<file path="src/rtl/tdm_demux.sv">
// TDM receiver: tracks slot position from a slot-0 sync strobe, buffers the
// partial frame and publishes each complete frame atomically with a pulse.
module tdm_demux #(
    parameter int N_CH = 4,
    parameter int W    = 8
) (
    input  logic              clk,
    input  logic              rst,
    input  logic [W-1:0]      din,
    input  logic              din_valid,
    input  logic              sync,
    output logic [N_CH*W-1:0] ch_out,
    output logic              frame_valid,
    output logic              locked,
    output logic              sync_err
);

    localparam int SW = (N_CH > 1) ? $clog2(N_CH) : 1;

    typedef enum logic {UNLOCKED, LOCKED} state_t;

    state_t              state_q, state_d;
    logic [SW-1:0]       slot_q, slot_d;
    // Slots 0..N_CH-2 are buffered; the last slot goes straight to ch_out.
    logic [W-1:0]        shadow_q [N_CH-1];
    logic [W-1:0]        shadow_d [N_CH-1];
    logic [N_CH*W-1:0]   ch_out_q, ch_out_d;
    logic                fv_q, fv_d;
    logic                err_q, err_d;

    always_ff @(posedge clk or posedge rst) begin
        if (rst) begin
            state_q  <= UNLOCKED;
            slot_q   <= '0;
            ch_out_q <= '0;
            fv_q     <= 1'b0;
            err_q    <= 1'b0;
            for (int k = 0; k < N_CH-1; k++) shadow_q[k] <= '0;
        end else begin
            state_q  <= state_d;
            slot_q   <= slot_d;
            ch_out_q <= ch_out_d;
            fv_q     <= fv_d;
            err_q    <= err_d;
            for (int k = 0; k < N_CH-1; k++) shadow_q[k] <= shadow_d[k];
        end
    end

    always_comb begin
        state_d  = state_q;
        slot_d   = slot_q;
        ch_out_d = ch_out_q;
        fv_d     = 1'b0;
        err_d    = 1'b0;
        for (int k = 0; k < N_CH-1; k++) shadow_d[k] = shadow_q[k];

        if (din_valid) begin
            unique case (state_q)
                UNLOCKED: begin
                    if (sync) begin
                        shadow_d[0] = din;
                        slot_d      = SW'(1);
                        state_d     = LOCKED;
                    end
                end
                LOCKED: begin
                    if (slot_q == '0) begin
                        if (sync) begin
                            shadow_d[0] = din;
                            slot_d      = SW'(1);
                        end else begin
                            err_d   = 1'b1;
                            state_d = UNLOCKED;
                            slot_d  = '0;
                        end
                    end else if (sync) begin
                        // Early sync: drop the partial frame, restart at slot 0.
                        err_d       = 1'b1;
                        shadow_d[0] = din;
                        slot_d      = SW'(1);
                    end else if (slot_q == SW'(N_CH-1)) begin
                        for (int k = 0; k < N_CH-1; k++)
                            ch_out_d[k*W +: W] = shadow_q[k];
                        ch_out_d[(N_CH-1)*W +: W] = din;
                        fv_d   = 1'b1;
                        slot_d = '0;
                    end else begin
                        for (int k = 0; k < N_CH-1; k++)
                            if (slot_q == SW'(k)) shadow_d[k] = din;
                        slot_d = slot_q + SW'(1);
                    end
                end
                default: begin
                    state_d = UNLOCKED;
                    slot_d  = '0;
                end
            endcase
        end
    end

    assign ch_out      = ch_out_q;
    assign frame_valid = fv_q;
    assign locked      = (state_q == LOCKED);
    assign sync_err    = err_q;

endmodule
</file>
<file path="config.mk">
export PLATFORM = ihp-sg13g2
export DESIGN_NAME = tdm_demux
export DESIGN_NICKNAME = d
export VERILOG_FILES = /design/src/rtl/tdm_demux.sv
export SDC_FILE = /design/constraint.sdc
export NUM_CORES = 1
export LEC_CHECK = 0
export CAP_MARGIN = 20
export CORE_ASPECT_RATIO = 2
export CORE_UTILIZATION = 45
export CTS_CLUSTER_SIZE = 4
export DETAILED_ROUTE_END_ITERATION = 8
export DONT_BUFFER_PORTS = 1
export PLACE_DENSITY = 0.64
export SLEW_MARGIN = 20
export SYNTH_ARGS = -nofsm -noshare
export SYNTH_HDL_FRONTEND = slang
export SYNTH_SLANG_ARGS = --single-unit
</file>
<file path="constraint.sdc">
create_clock -name clk -period 4.8 [get_ports clk]
set_clock_uncertainty 0.05 [all_clocks]
set_input_delay 0.96 -clock clk [delete_from_list [all_inputs] [get_ports clk]]
set_output_delay 0.96 -clock clk [all_outputs]
set_load 0.005 [all_outputs]
</file>
<file path="ihp-sg13g2_excerpts/config.mk">
# Excerpt of ihp-sg13g2/config.mk
# A value set with ?= is a default, which the design's own settings replace.
export DONT_USE_CELLS += \
sg13g2_lgcp_1 \
sg13g2_sighold \
sg13g2_slgcp_1 \
sg13g2_dfrbp_2
export MIN_ROUTING_LAYER    ?= Metal2
export MAX_ROUTING_LAYER    ?= Metal5
</file>
<file path="ihp-sg13g2_excerpts/tech.lef">
# Excerpt of ihp-sg13g2/lef/sg13g2_tech.lef
LAYER Metal1
  TYPE ROUTING ;
  DIRECTION HORIZONTAL ;
  PITCH 0.42 ;
  WIDTH 0.16 ;
END Metal1
LAYER Metal2
  TYPE ROUTING ;
  DIRECTION VERTICAL ;
  PITCH 0.48 ;
  WIDTH 0.20 ;
END Metal2
LAYER Metal3
  TYPE ROUTING ;
  DIRECTION HORIZONTAL ;
  PITCH 0.42 ;
  WIDTH 0.20 ;
END Metal3
LAYER Metal4
  TYPE ROUTING ;
  DIRECTION VERTICAL ;
  PITCH 0.48 ;
  WIDTH 0.20 ;
END Metal4
LAYER Metal5
  TYPE ROUTING ;
  DIRECTION HORIZONTAL ;
  PITCH 0.42 ;
  WIDTH 0.20 ;
END Metal5
# Excerpt of ihp-sg13g2/lef/sg13g2_stdcell.lef
SITE CoreSite
  CLASS CORE ;
  SIZE 0.48 BY 3.78 ;
END CoreSite
</file>
<file path="ihp-sg13g2_excerpts/setRC.tcl">
# Excerpt of ihp-sg13g2/setRC.tcl
# kohm/um and pF/um, for estimates until the routed wires are extracted.
set_layer_rc -layer Metal2 -resistance 2.53519E-03 -capacitance 1.69121E-04
set_layer_rc -layer Metal3 -resistance 1.54329E-03 -capacitance 1.82832E-04
set_layer_rc -layer Metal4 -resistance 6.31424E-04 -capacitance 1.66454E-04
set_layer_rc -layer Metal5 -resistance 6.84051E-04 -capacitance 8.57431E-05
set_wire_rc -signal -resistance 2.07259E-03 -capacitance 1.73072E-04
set_wire_rc -clock -resistance 2.48603E-03 -capacitance 1.44812E-04
</file>
<file path="ihp-sg13g2_excerpts/cells.lib">
/* Parts of the Liberty data used for synthesis and timing (excerpt, values as in the source). It
   holds, for a selection of cell families, the type with the most total area after synthesis of the
   first run. Some cells of the worst setup path after synthesis of the first run are included.
   Delay tables are given for some arcs of that path. Everything else is left out. */
/* ihp-sg13g2/lib/sg13g2_stdcell_typ_1p20V_25C.lib */
library (sg13g2_stdcell_typ_1p20V_25C) {
  delay_model : table_lookup;
  capacitive_load_unit (1,pf);
  leakage_power_unit : "1pW";
  time_unit : "1ns";
  voltage_unit : "1V";
  nom_temperature : 25;
  nom_voltage : 1.2;
  operating_conditions (sg13g2_stdcell_typ_1p20V_25C) {
    process : 1;
    temperature : 25;
    voltage : 1.2;
  }
  lu_table_template (TIMING_DELAY_7x7ds1) {
    variable_1 : input_net_transition;
    variable_2 : total_output_net_capacitance;
  }
  cell (sg13g2_buf_8) {
    area : 23.5872;
    cell_leakage_power : 692.69;
    pin (X) {
      direction : "output";
      function : "A";
    }
    pin (A) {
      direction : "input";
      capacitance : 0.00856578;
      rise_capacitance : 0.00870885;
      fall_capacitance : 0.00842272;
    }
  }
  cell (sg13g2_dfrbpq_1) {
    area : 48.9888;
    cell_leakage_power : 510.516;
    pin (Q) {
      direction : "output";
      function : "IQ";
    }
    pin (CLK) {
      direction : "input";
      capacitance : 0.00276968;
      rise_capacitance : 0.00296935;
      fall_capacitance : 0.00253673;
    }
    pin (D) {
      direction : "input";
      capacitance : 0.00141962;
      rise_capacitance : 0.00140953;
      fall_capacitance : 0.00142972;
    }
    pin (RESET_B) {
      direction : "input";
      capacitance : 0.00508666;
      rise_capacitance : 0.00509659;
      fall_capacitance : 0.00507838;
    }
    ff (IQ,IQN) {
      clear : "RESET_B'";
      clocked_on : "CLK";
      next_state : "D";
    }
  }
  cell (sg13g2_mux2_1) {
    area : 18.144;
    cell_leakage_power : 246.339;
    pin (X) {
      direction : "output";
      function : "(!S*A0)+(S*A1)";
    }
    pin (A0) {
      direction : "input";
      capacitance : 0.00278055;
      rise_capacitance : 0.00282301;
      fall_capacitance : 0.00273808;
    }
    pin (A1) {
      direction : "input";
      capacitance : 0.00288461;
      rise_capacitance : 0.0029269;
      fall_capacitance : 0.00284232;
    }
    pin (S) {
      direction : "input";
      capacitance : 0.00505031;
      rise_capacitance : 0.00509659;
      fall_capacitance : 0.00500403;
    }
  }
  cell (sg13g2_nand2_2) {
    area : 10.8864;
    pin (Y) {
      direction : "output";
      function : "!(A*B)";
      timing () {
        related_pin : "B";
        timing_sense : negative_unate;
        timing_type : combinational;
        cell_fall (TIMING_DELAY_7x7ds1) {
          index_1 ("0.0186, 0.0966, 0.174, 0.3294, 0.6408, 1.263, 2.5074");
          index_2 ("0.001, 0.0468, 0.078, 0.1296, 0.216, 0.36, 0.6");
          values ( \
            "0.0335398, 0.133185, 0.199677, 0.309473, 0.493418, 0.799786, 1.31017", \
            "0.0573555, 0.170153, 0.237361, 0.347459, 0.53152, 0.838136, 1.34871", \
            "0.0707263, 0.201703, 0.271956, 0.383336, 0.567648, 0.874229, 1.38559", \
            "0.0874377, 0.253501, 0.332187, 0.450887, 0.638709, 0.946017, 1.45676", \
            "0.109149, 0.33448, 0.431088, 0.567201, 0.771483, 1.08904, 1.60204", \
            "0.141235, 0.454795, 0.580609, 0.752435, 0.993675, 1.34648, 1.8855", \
            "0.190172, 0.620193, 0.797667, 1.02807, 1.33693, 1.76615, 2.37824" \
          );
        }
      }
    }
    pin (A) {
      direction : "input";
      capacitance : 0.00559162;
      rise_capacitance : 0.00568422;
      fall_capacitance : 0.00549903;
    }
    pin (B) {
      direction : "input";
      capacitance : 0.00571313;
      rise_capacitance : 0.00595231;
      fall_capacitance : 0.00547395;
    }
  }
  cell (sg13g2_nor4_2) {
    area : 21.7728;
    pin (Y) {
      direction : "output";
      function : "!(A+B+C+D)";
      timing () {
        related_pin : "D";
        timing_sense : negative_unate;
        timing_type : combinational;
        cell_rise (TIMING_DELAY_7x7ds1) {
          index_1 ("0.0186, 0.0966, 0.174, 0.3294, 0.6408, 1.263, 2.5074");
          index_2 ("0.001, 0.0468, 0.078, 0.1296, 0.216, 0.36, 0.6");
          values ( \
            "0.0622659, 0.339914, 0.524625, 0.829638, 1.33947, 2.18925, 3.60652", \
            "0.0865372, 0.365531, 0.550956, 0.856861, 1.36738, 2.21835, 3.6346", \
            "0.10441, 0.392836, 0.578081, 0.88404, 1.39485, 2.24543, 3.66182", \
            "0.129409, 0.45039, 0.636735, 0.941819, 1.453, 2.30386, 3.72115", \
            "0.166101, 0.55329, 0.753328, 1.06395, 1.57442, 2.42375, 3.84058", \
            "0.220015, 0.705173, 0.942359, 1.28658, 1.81679, 2.66525, 4.07752", \
            "0.301002, 0.919793, 1.21571, 1.63282, 2.23821, 3.14494, 4.57077" \
          );
        }
      }
    }
    pin (A) {
      direction : "input";
      capacitance : 0.00575888;
      rise_capacitance : 0.00569235;
      fall_capacitance : 0.0058254;
    }
    pin (B) {
      direction : "input";
      capacitance : 0.00571716;
      rise_capacitance : 0.00569981;
      fall_capacitance : 0.0057345;
    }
    pin (C) {
      direction : "input";
      capacitance : 0.00567206;
      rise_capacitance : 0.00570015;
      fall_capacitance : 0.00564397;
    }
    pin (D) {
      direction : "input";
      capacitance : 0.00553397;
      rise_capacitance : 0.00571868;
      fall_capacitance : 0.00534926;
    }
  }
}
</file>
Yosys cells after proc, flatten, opt, wreduce, memory -nomap -nowiden --
Cells that the tools add are included.
Operators by class: bitwise gates (word level) 4, equal/unequal tests 5, add/subtract/negate cells 1, mux-type cells 22, reductions and logical operators 6
Operators by type and width (count):
- 2-to-1 mux 8 bit | 3
- one-hot mux 8 bit (2 select lines) | 1
- 2-to-1 mux 1 bit | 12
- AND reduction 6 bit | 2
- 2-to-1 mux 2 bit | 4
- AND reduction 5 bit | 1
- == test 2 bit (second input constant) | 2
- inverter 1 bit | 4
- one-hot mux 2 bit (2 select lines) | 1
- AND reduction 2 bit | 2
- inequality test 3 x 2 -> 1 bit (second input constant) | 1
- adder 2 x 1 -> 2 bit (second input constant) | 1
- == test 2 x 1 -> 1 bit (second input constant) | 1
- logical NOT 2 bit | 1
- inequality test 2 bit (second input constant) | 1
- one-hot mux 1 bit (2 select lines) | 1
Word-level totals: output and inout bits 35, input port bits 12, register bits after elaboration 61, logic and storage cells 46

Longest topological paths before layout --
Gate-level depths: netlist of the first run.
depth in word-level cells 6, depth in mapped cells 5, depth with buffers taken out 3

Worst setup path after synthesis of the first run --
OpenSTA, ideal clock, no wires.
path type input to register, from input port din_valid, to register shadow_q[0] (netlist bit), data arrival time 1561 ps, library setup time 122 ps, required time 4628 ps, slack 3067 ps, stages 3, cells stage by stage nand2_2 > nor4_2 > mux2_1
On the way: word-level cells in the longest chain between the ends 1
RTL lines:
- from (decl) | line 10 | input logic din_valid,
- AND reduction 6 bit (no source line)
- to (decl) | line 25 | logic [W-1:0] shadow_q [N_CH-1];
Every way passes these cells. A chain may end at the register's enable or synchronous reset.

Worst setup path after layout of the first run --
from input port sync, to register ch_out_q[24] (netlist: ch_out[24])
On the way: word-level cells in the longest chain between the ends 2
RTL lines:
- from (decl) | line 11 | input logic sync,
- inverter 1 bit (no source line)
- AND reduction 5 bit (no source line)
- to (signal assigned) | line 42 | ch_out_q <= ch_out_d;
- to (decl) | line 27 | logic [N_CH*W-1:0] ch_out_q, ch_out_d;
Every way passes these cells.

Use of the excerpt's cells after synthesis of the first run --
Cells by type:
- dfrbpq_1 | count 61, total area 2988.3 µm²
- mux2_1 | count 56, total area 1016.1 µm²
- buf_8 | count 3, total area 70.8 µm²
- nor4_2 | count 1, total area 21.8 µm²
- nand2_2 | count 1, total area 10.9 µm²
- types not in the excerpt (15) | count 24, total area 210.5 µm²
- all cells | count 146, total area 4318.3 µm²

Cell delays on the worst setup path before layout of the first run --
OpenSTA, ideal clock, no wires.
Start of the path: path type input to register, arrival at the input port 0.9600 ns
Arc by arc:
- nand2_2 | timing arc B -> Y, edge in and out rise -> fall, input slew 0.0000 ns, fanout 3, output load 0.0113 pF, cell delay 0.0495 ns, arrival at the output 1.0095 ns
- nor4_2 | timing arc D -> Y, edge in and out fall -> rise, input slew 0.0606 ns, fanout 8, output load 0.0408 pF, cell delay 0.3171 ns, arrival at the output 1.3266 ns
- mux2_1 | timing arc S -> X, edge in and out rise -> fall, input slew 0.3947 ns, fanout 1, output load 0.0014 pF, cell delay 0.2344 ns, arrival at the output 1.5610 ns
At the end point: data arrival time 1.5610 ns, required time 4.6279 ns, slack 3.0669 ns

==> flow_summary.ini, run 1 <==
[placed_design]
hpwlAfterDp_mm = 5.20
io_buffers = 0
globalplace.congestion = 0.494
dp_cells = 154

[job]
cap_viol_max_count = 0

[layout]
fin_nets = 185
multi_input_area_mm2 = 0.00120
finalCoreUtilization_pct = 50.6
area_growth_syn_to_layout_pct = 9.45
fillers = 482
register_area_mm2 = 0.00299
instances_no_fill = 174
num_antenna_cells = 0
drive_gt1_share_pct = 11.5

[synthesis]
synth.most_common_cell = dfrbpq_1
yosysTopAreaCellShare_pct = 69.2
yosys_register_bits = 61
synthCells = 146
yosysTopAreaCell = dfrbpq_1
ys_warn_count = 1
ys_seq_area_share_pct = 69.2
syn-cell-area_mm2 = 0.00432
yosys.cell_types.count = 20
synth_area_leaders = dfrbpq_1, mux2_1, buf_8
synth_flop_cell = dfrbpq_1
synth_nets = 158
synth_area_per_cell_um2 = 29.6
synthTopCellsByCount = dfrbpq_1, mux2_1, inv_1

[routing]
wirelength_mm = 6.80
drcViolationCount = 0
vias = 1203
via_per_inst = 6.91
dr.pass1.iters = 4
avgRoutedWirePerCell_um = 39.1
dr.first_iter.drc_count = 40
drt.antenna.violating_nets = 0

[worst_setup_path]
cp_num_buf_inv = 3
crit_chain = nor2b_1 > nand4_1 > buf_1 > buf_1 > buf_1 > mux2_1
endpoint_kind = flip-flop
worst_ep_required_time_ps = 4950
path_delay_family = buffers and inverters
crit_arrival_ps = 2260
cp_max_fo = 8
crit_type = in2reg
cpPeakStageDelay_ps = 370
slowest_stage = nand4_1
cp-start-kind = primary input
crit_top_cell = buf_1

[power]
cellPowerDensity_mw_per_mm2 = 334
ir_drop_mv = 1.97
p_leak_uw = 0.323
finalPower_uw = 1580

[sta]
finalHoldViolations = 0
tightest_slew_ps = 584
slew_headroom_pct = 76.7
finalMaxSlewViolations = 0
fanout_violations = 1
post-route-period-util_pct = 43.9
fmax_mhz = 475
setup-violations-final = 0
rsz0062_at_grt = false
period_minus_slack_ps = 2110
tns_ps = 0

[die]
coreArea_mm2 = 0.00934
dieHeight_um = 174
die_area_mm2 = 0.0181
pin_count = 47
die_w_um = 104
fp-row-count = 36
nWellTaps = 0
start_util_pct = 46.2

[clocking]
cts_root_buf = buf_4
clockBufferDepth = 2
cts_resized = 0
clk_latency_ps = 320
cts_tree = done
h-tree-depth = 4
clock-sinks = 61
postCtsSetupRepairBufs = 0
path_clk_slew_ps = 30
cts_hold_buf = 0
cts_inserted_buffers = 17

[global_routing]
grt_pass1_vias = 1265
grt_max_degree = 17
grt_use_total_pct = 5.72
antenna_found_initial = 0
grt_overflow_total = 0
grt_pass1_wl_mm = 10.3

[status]
violations = fanout limit
status = complete, but fails checks

[worst_hold_path]
min_path_type = reg2reg
-- placed cells by master, fill, tap and decap left out --
master / synthesis / final
a21oi_1: 2 / 2
and2_1: 1 / 1
and4_1: 1 / 1
buf_1: 1 / 14
buf_4: 1 / 1
buf_8: 3 / 16
dfrbpq_1: 61 / 61
inv_1: 4 / 7
inv_2: 1 / 1
mux2_1: 56 / 56
nand2_1: 2 / 2
nand2_2: 1 / 1
nand2b_1: 1 / 1
nand4_1: 1 / 1
nor2_1: 2 / 2
nor2b_1: 2 / 2
nor4_2: 1 / 1
o21ai_1: 3 / 3
xnor2_1: 1 / 1
-- per-stage QoR --
| stage | setup slack (ps) | hold WS [ps] | area, um2 |
|---|---|---|---|
| floorplan | 2510 | 249 | 4320 |
| global placement | 2440 | 257 | 4320 |
| detailed placement | 2330 | 260 | 4320 |
| CTS | 2670 | 266 | 4730 |
| global route | 2570 | 273 | 4730 |
| finish | 2690 | 267 | 4730 |
-- sequential cells by signal, summed over array words and instances (netlist names) --
signal and count:
shadow_q 24, ch_out 32, locked 1, frame_valid 1, sync_err 1, slot_q 2
-- worst reg2reg max path: cells and delay by family (launching register included) --
| kind | cells | stage delay (ps) |
|---|---|---|
| buf+inv | 3 | 680 |
| flops | 1 | 240 |
| simple gates | 2 | 530 |
| mux | 1 | 180 |
-- worst paths after layout --
kind / from / slack [ps] / to / cells after the start
worst max-delay path: sync / 2690 / ch_out[24] / 6
worst min-delay path: shadow_q[15] / 270 / shadow_q[15] / 1
worst max register to register: slot_q[0] / 3010 / ch_out[24] / 6
worst min register to register: shadow_q[15] / 270 / shadow_q[15] / 1
min in group asynchronous: rst / 810 / shadow_q[20] / 1
max in group asynchronous: rst / 3100 / ch_out[13] / 4
-- layer usage --
layer	routed length [um]	part of all wire (%)	global-route usage, %
Metal2	3980	58	16.0
Metal3	2710	40	7.82
Metal4	115	1.7	0
Metal5	0	0	0
-- report_power, final --
group / internal (uW) / switching [uW]
logic: 99.4 / 39.9
clock network: 252 / 134
registers: 962 / 89.7
-- logic make-up (layout without fill, tap and decap cells) --
| logic type | count (synthesis) | in the layout | synth area share [%] |
|---|---|---|---|
| AO/OA/AOI/OAI | 5 | 5 | 1.05 |
| XOR/XNOR | 1 | 1 | 0.336 |
| buffers and inverters | 11 | 39 | 3.03 |
| flip-flops | 61 | 61 | 69.2 |
| multiplexers | 56 | 56 | 23.5 |
| AND/OR/NAND/NOR | 12 | 12 | 2.86 |
-- cell type report --
cell class | instances | area share [%]
multi-input combinational | 74 | 25.4
timing repair buffer | 14 | 2.15
clock buffer | 17 | 8.29
sequential | 61 | 63.2
inverter | 5 | 0.614
clock inverter | 3 | 0.345
Power figures use the tool's default switching activity.
==> run 2: changes to the inputs <==
==> constraint.sdc (replaced) <==
create_clock -name clk -period 2.1 [get_ports clk]
set_clock_uncertainty 0.05 [all_clocks]
set_input_delay 0.42 -clock clk [delete_from_list [all_inputs] [get_ports clk]]
set_output_delay 0.42 -clock clk [all_outputs]
set_load 0.005 [all_outputs]
==> run 2 against run 1 <==
  * The run still ends with fanout limit unresolved
  * Cell count up 2.9%
  * Clock power is 130% higher
  * Non-clock buffer count rose by 5
  * Wire length rose by 1.9%
  * Hold slack worse by 100 ps
  * Via count is 1.4% higher
  * Global-route usage increased by 0.16 points
  * Sequential share of layout area decreased by 0.53 points
  * Final area rose by 0.84%
  * Combinational power grew 130%
  * Count of clock-buffer cells in the layout unchanged
  * Die area unchanged
  * Critical path type is now reg2reg
==> flow_summary.ini, run 2 (synthesized netlist as in run 1, its figures left out) <==
[power]
p_leak_uw = 0.321
cellPowerDensity_mw_per_mm2 = 758
finalPower_uw = 3610
ir_drop_mv = 3.83

[sta]
fmax_mhz = 712
finalMaxSlewViolations = 0
worst_slack_ps = 695
period_minus_slack_ps = 1400
finalHoldViolations = 0
tightest_slew_ps = 552
slew_headroom_pct = 78.0
fanout_violations = 1
post-route-period-util_pct = 66.9
tns_ps = 0
setup-violations-final = 0
rsz0062_at_grt = false

[clocking]
path_clk_slew_ps = 30
clk_latency_ps = 330
cts_hold_buf = 0
clockBufferDepth = 2
cts_tree = done
cts_resized = 0
postCtsSetupRepairBufs = 0
cts_inserted_buffers = 17
cts_root_buf = buf_4
clock-sinks = 61
h-tree-depth = 4

[die]
fp-row-count = 36
coreArea_mm2 = 0.00934
die_w_um = 104
nWellTaps = 0
die_area_mm2 = 0.0181
pin_count = 47
start_util_pct = 46.2
dieHeight_um = 174

[worst_setup_path]
r2r_cells = 4
slowest_stage = nand4_1
cp-start-kind = flip-flop
path_depth = 4
crit_path_end = ch_out[2]
endpoint_kind = flip-flop
path_delay_family = simple AND/OR/NAND/NOR gates
regToRegStartpoint = slot_q[0]
cp_max_fo = 8
crit_type = reg2reg
cpPeakStageDelay_ps = 400
cp-startpoint = slot_q[0]
worst_ep_required_time_ps = 2260
cp_num_buf_inv = 1
reg2reg_slack_ps = 700
crit_chain = nor2b_1 > nand4_1 > buf_1 > mux2_1
crit_arrival_ps = 1560
timing.rr.end = ch_out[2]

[routing]
drcViolationCount = 0
wl_metal3_mm = 2.76
dr.pass1.iters = 4
wl_metal2_mm = 4.12
route.metal4.wl_um = 51
avgRoutedWirePerCell_um = 38.7
dr.first_iter.drc_count = 48
drt.antenna.violating_nets = 0
vias = 1220
wirelength_mm = 6.93
via_per_inst = 6.82

[layout]
fillers = 491
drive_gt1_share_pct = 12.3
register_area_mm2 = 0.00299
fin_nets = 190
multi_input_area_mm2 = 0.00120
layout_common_cells = dfrbpq_1, mux2_1, buf_1
num_antenna_cells = 0
final_common_cell = dfrbpq_1
area_growth_syn_to_layout_pct = 10.4
design_area_mm2 = 0.00477
largest_reg_flops = 32

[worst_hold_path]
min_path_type = in2reg
min-delay-start = din_valid

[placed_design]
dp_slack_ps = 604
io_buffers = 0
globalplace.congestion = 0.507
place_area_mm2 = 0.00436
hpwlAfterDp_mm = 5.36

[global_routing]
grt_use_total_pct = 5.88
grt_overflow_total = 0
antenna_found_initial = 0
grt_max_degree = 17
grt_pass1_wl_mm = 10.5
grt_pass1_vias = 1316

[job]
cap_viol_max_count = 0

[status]
status = complete, but fails checks
violations = fanout limit
run 2: cell count changes in the layout (fill, tap and decap cells not counted):
| cell | change |
|---|---|
| buf_1 | +3 |
| buf_2 | +2 |
run 2: stage by stage:
step                      instances  hold slack, ps  utilization (%)
final                           179             163             51.0
after global routing            179             138             51.0
after CTS                       179             146             51.0
after detailed placement        159             255             46.7
after global placement          159             258             46.7
after floorplan                 146             249                -
run 2: worst min-delay path by stage:
stage               cells after the start          to
finish                                  2    sync_err
global placement                        1  ch_out[21]
CTS                                     2    sync_err
global route                            1  ch_out[31]
floorplan                               1  ch_out[10]
detailed placement                      1   ch_out[8]
run 2: worst reg2reg max path, delay by kind of cell, from the launching register on:
family	cells	stage delay, ps
flops	1	240
simple gates	2	560
buf+inv	1	260
mux	1	170
run 2: final cells by class:
| class | instances | share of cell area, % |
|---|---|---|
| clock buffer | 17 | 8.22 |
| inverter | 5 | 0.609 |
| multi-input combinational | 74 | 25.2 |
| sequential | 61 | 62.7 |
| clock inverter | 3 | 0.343 |
| timing repair buffer | 19 | 2.97 |
run 2: per-layer routing:
| metal | part of all wire, % | vias to the layer above | global-route usage (%) |
|---|---|---|---|
| Metal1 | - | 627 | - |
| Metal2 | 59 | 568 | 16.2 |
| Metal5 | 0 | - | 0 |
| Metal3 | 40 | 25 | 8.22 |
| Metal4 | 0.74 | 0 | 0 |
run 2: where the power goes:
part / total, uW / internal, uW / switching [uW]
sequential: 2410 / 2200 / 210
clock: 884 / 576 / 308
combinational: 319 / 229 / 90.5
total: 3610 / 3000 / 608
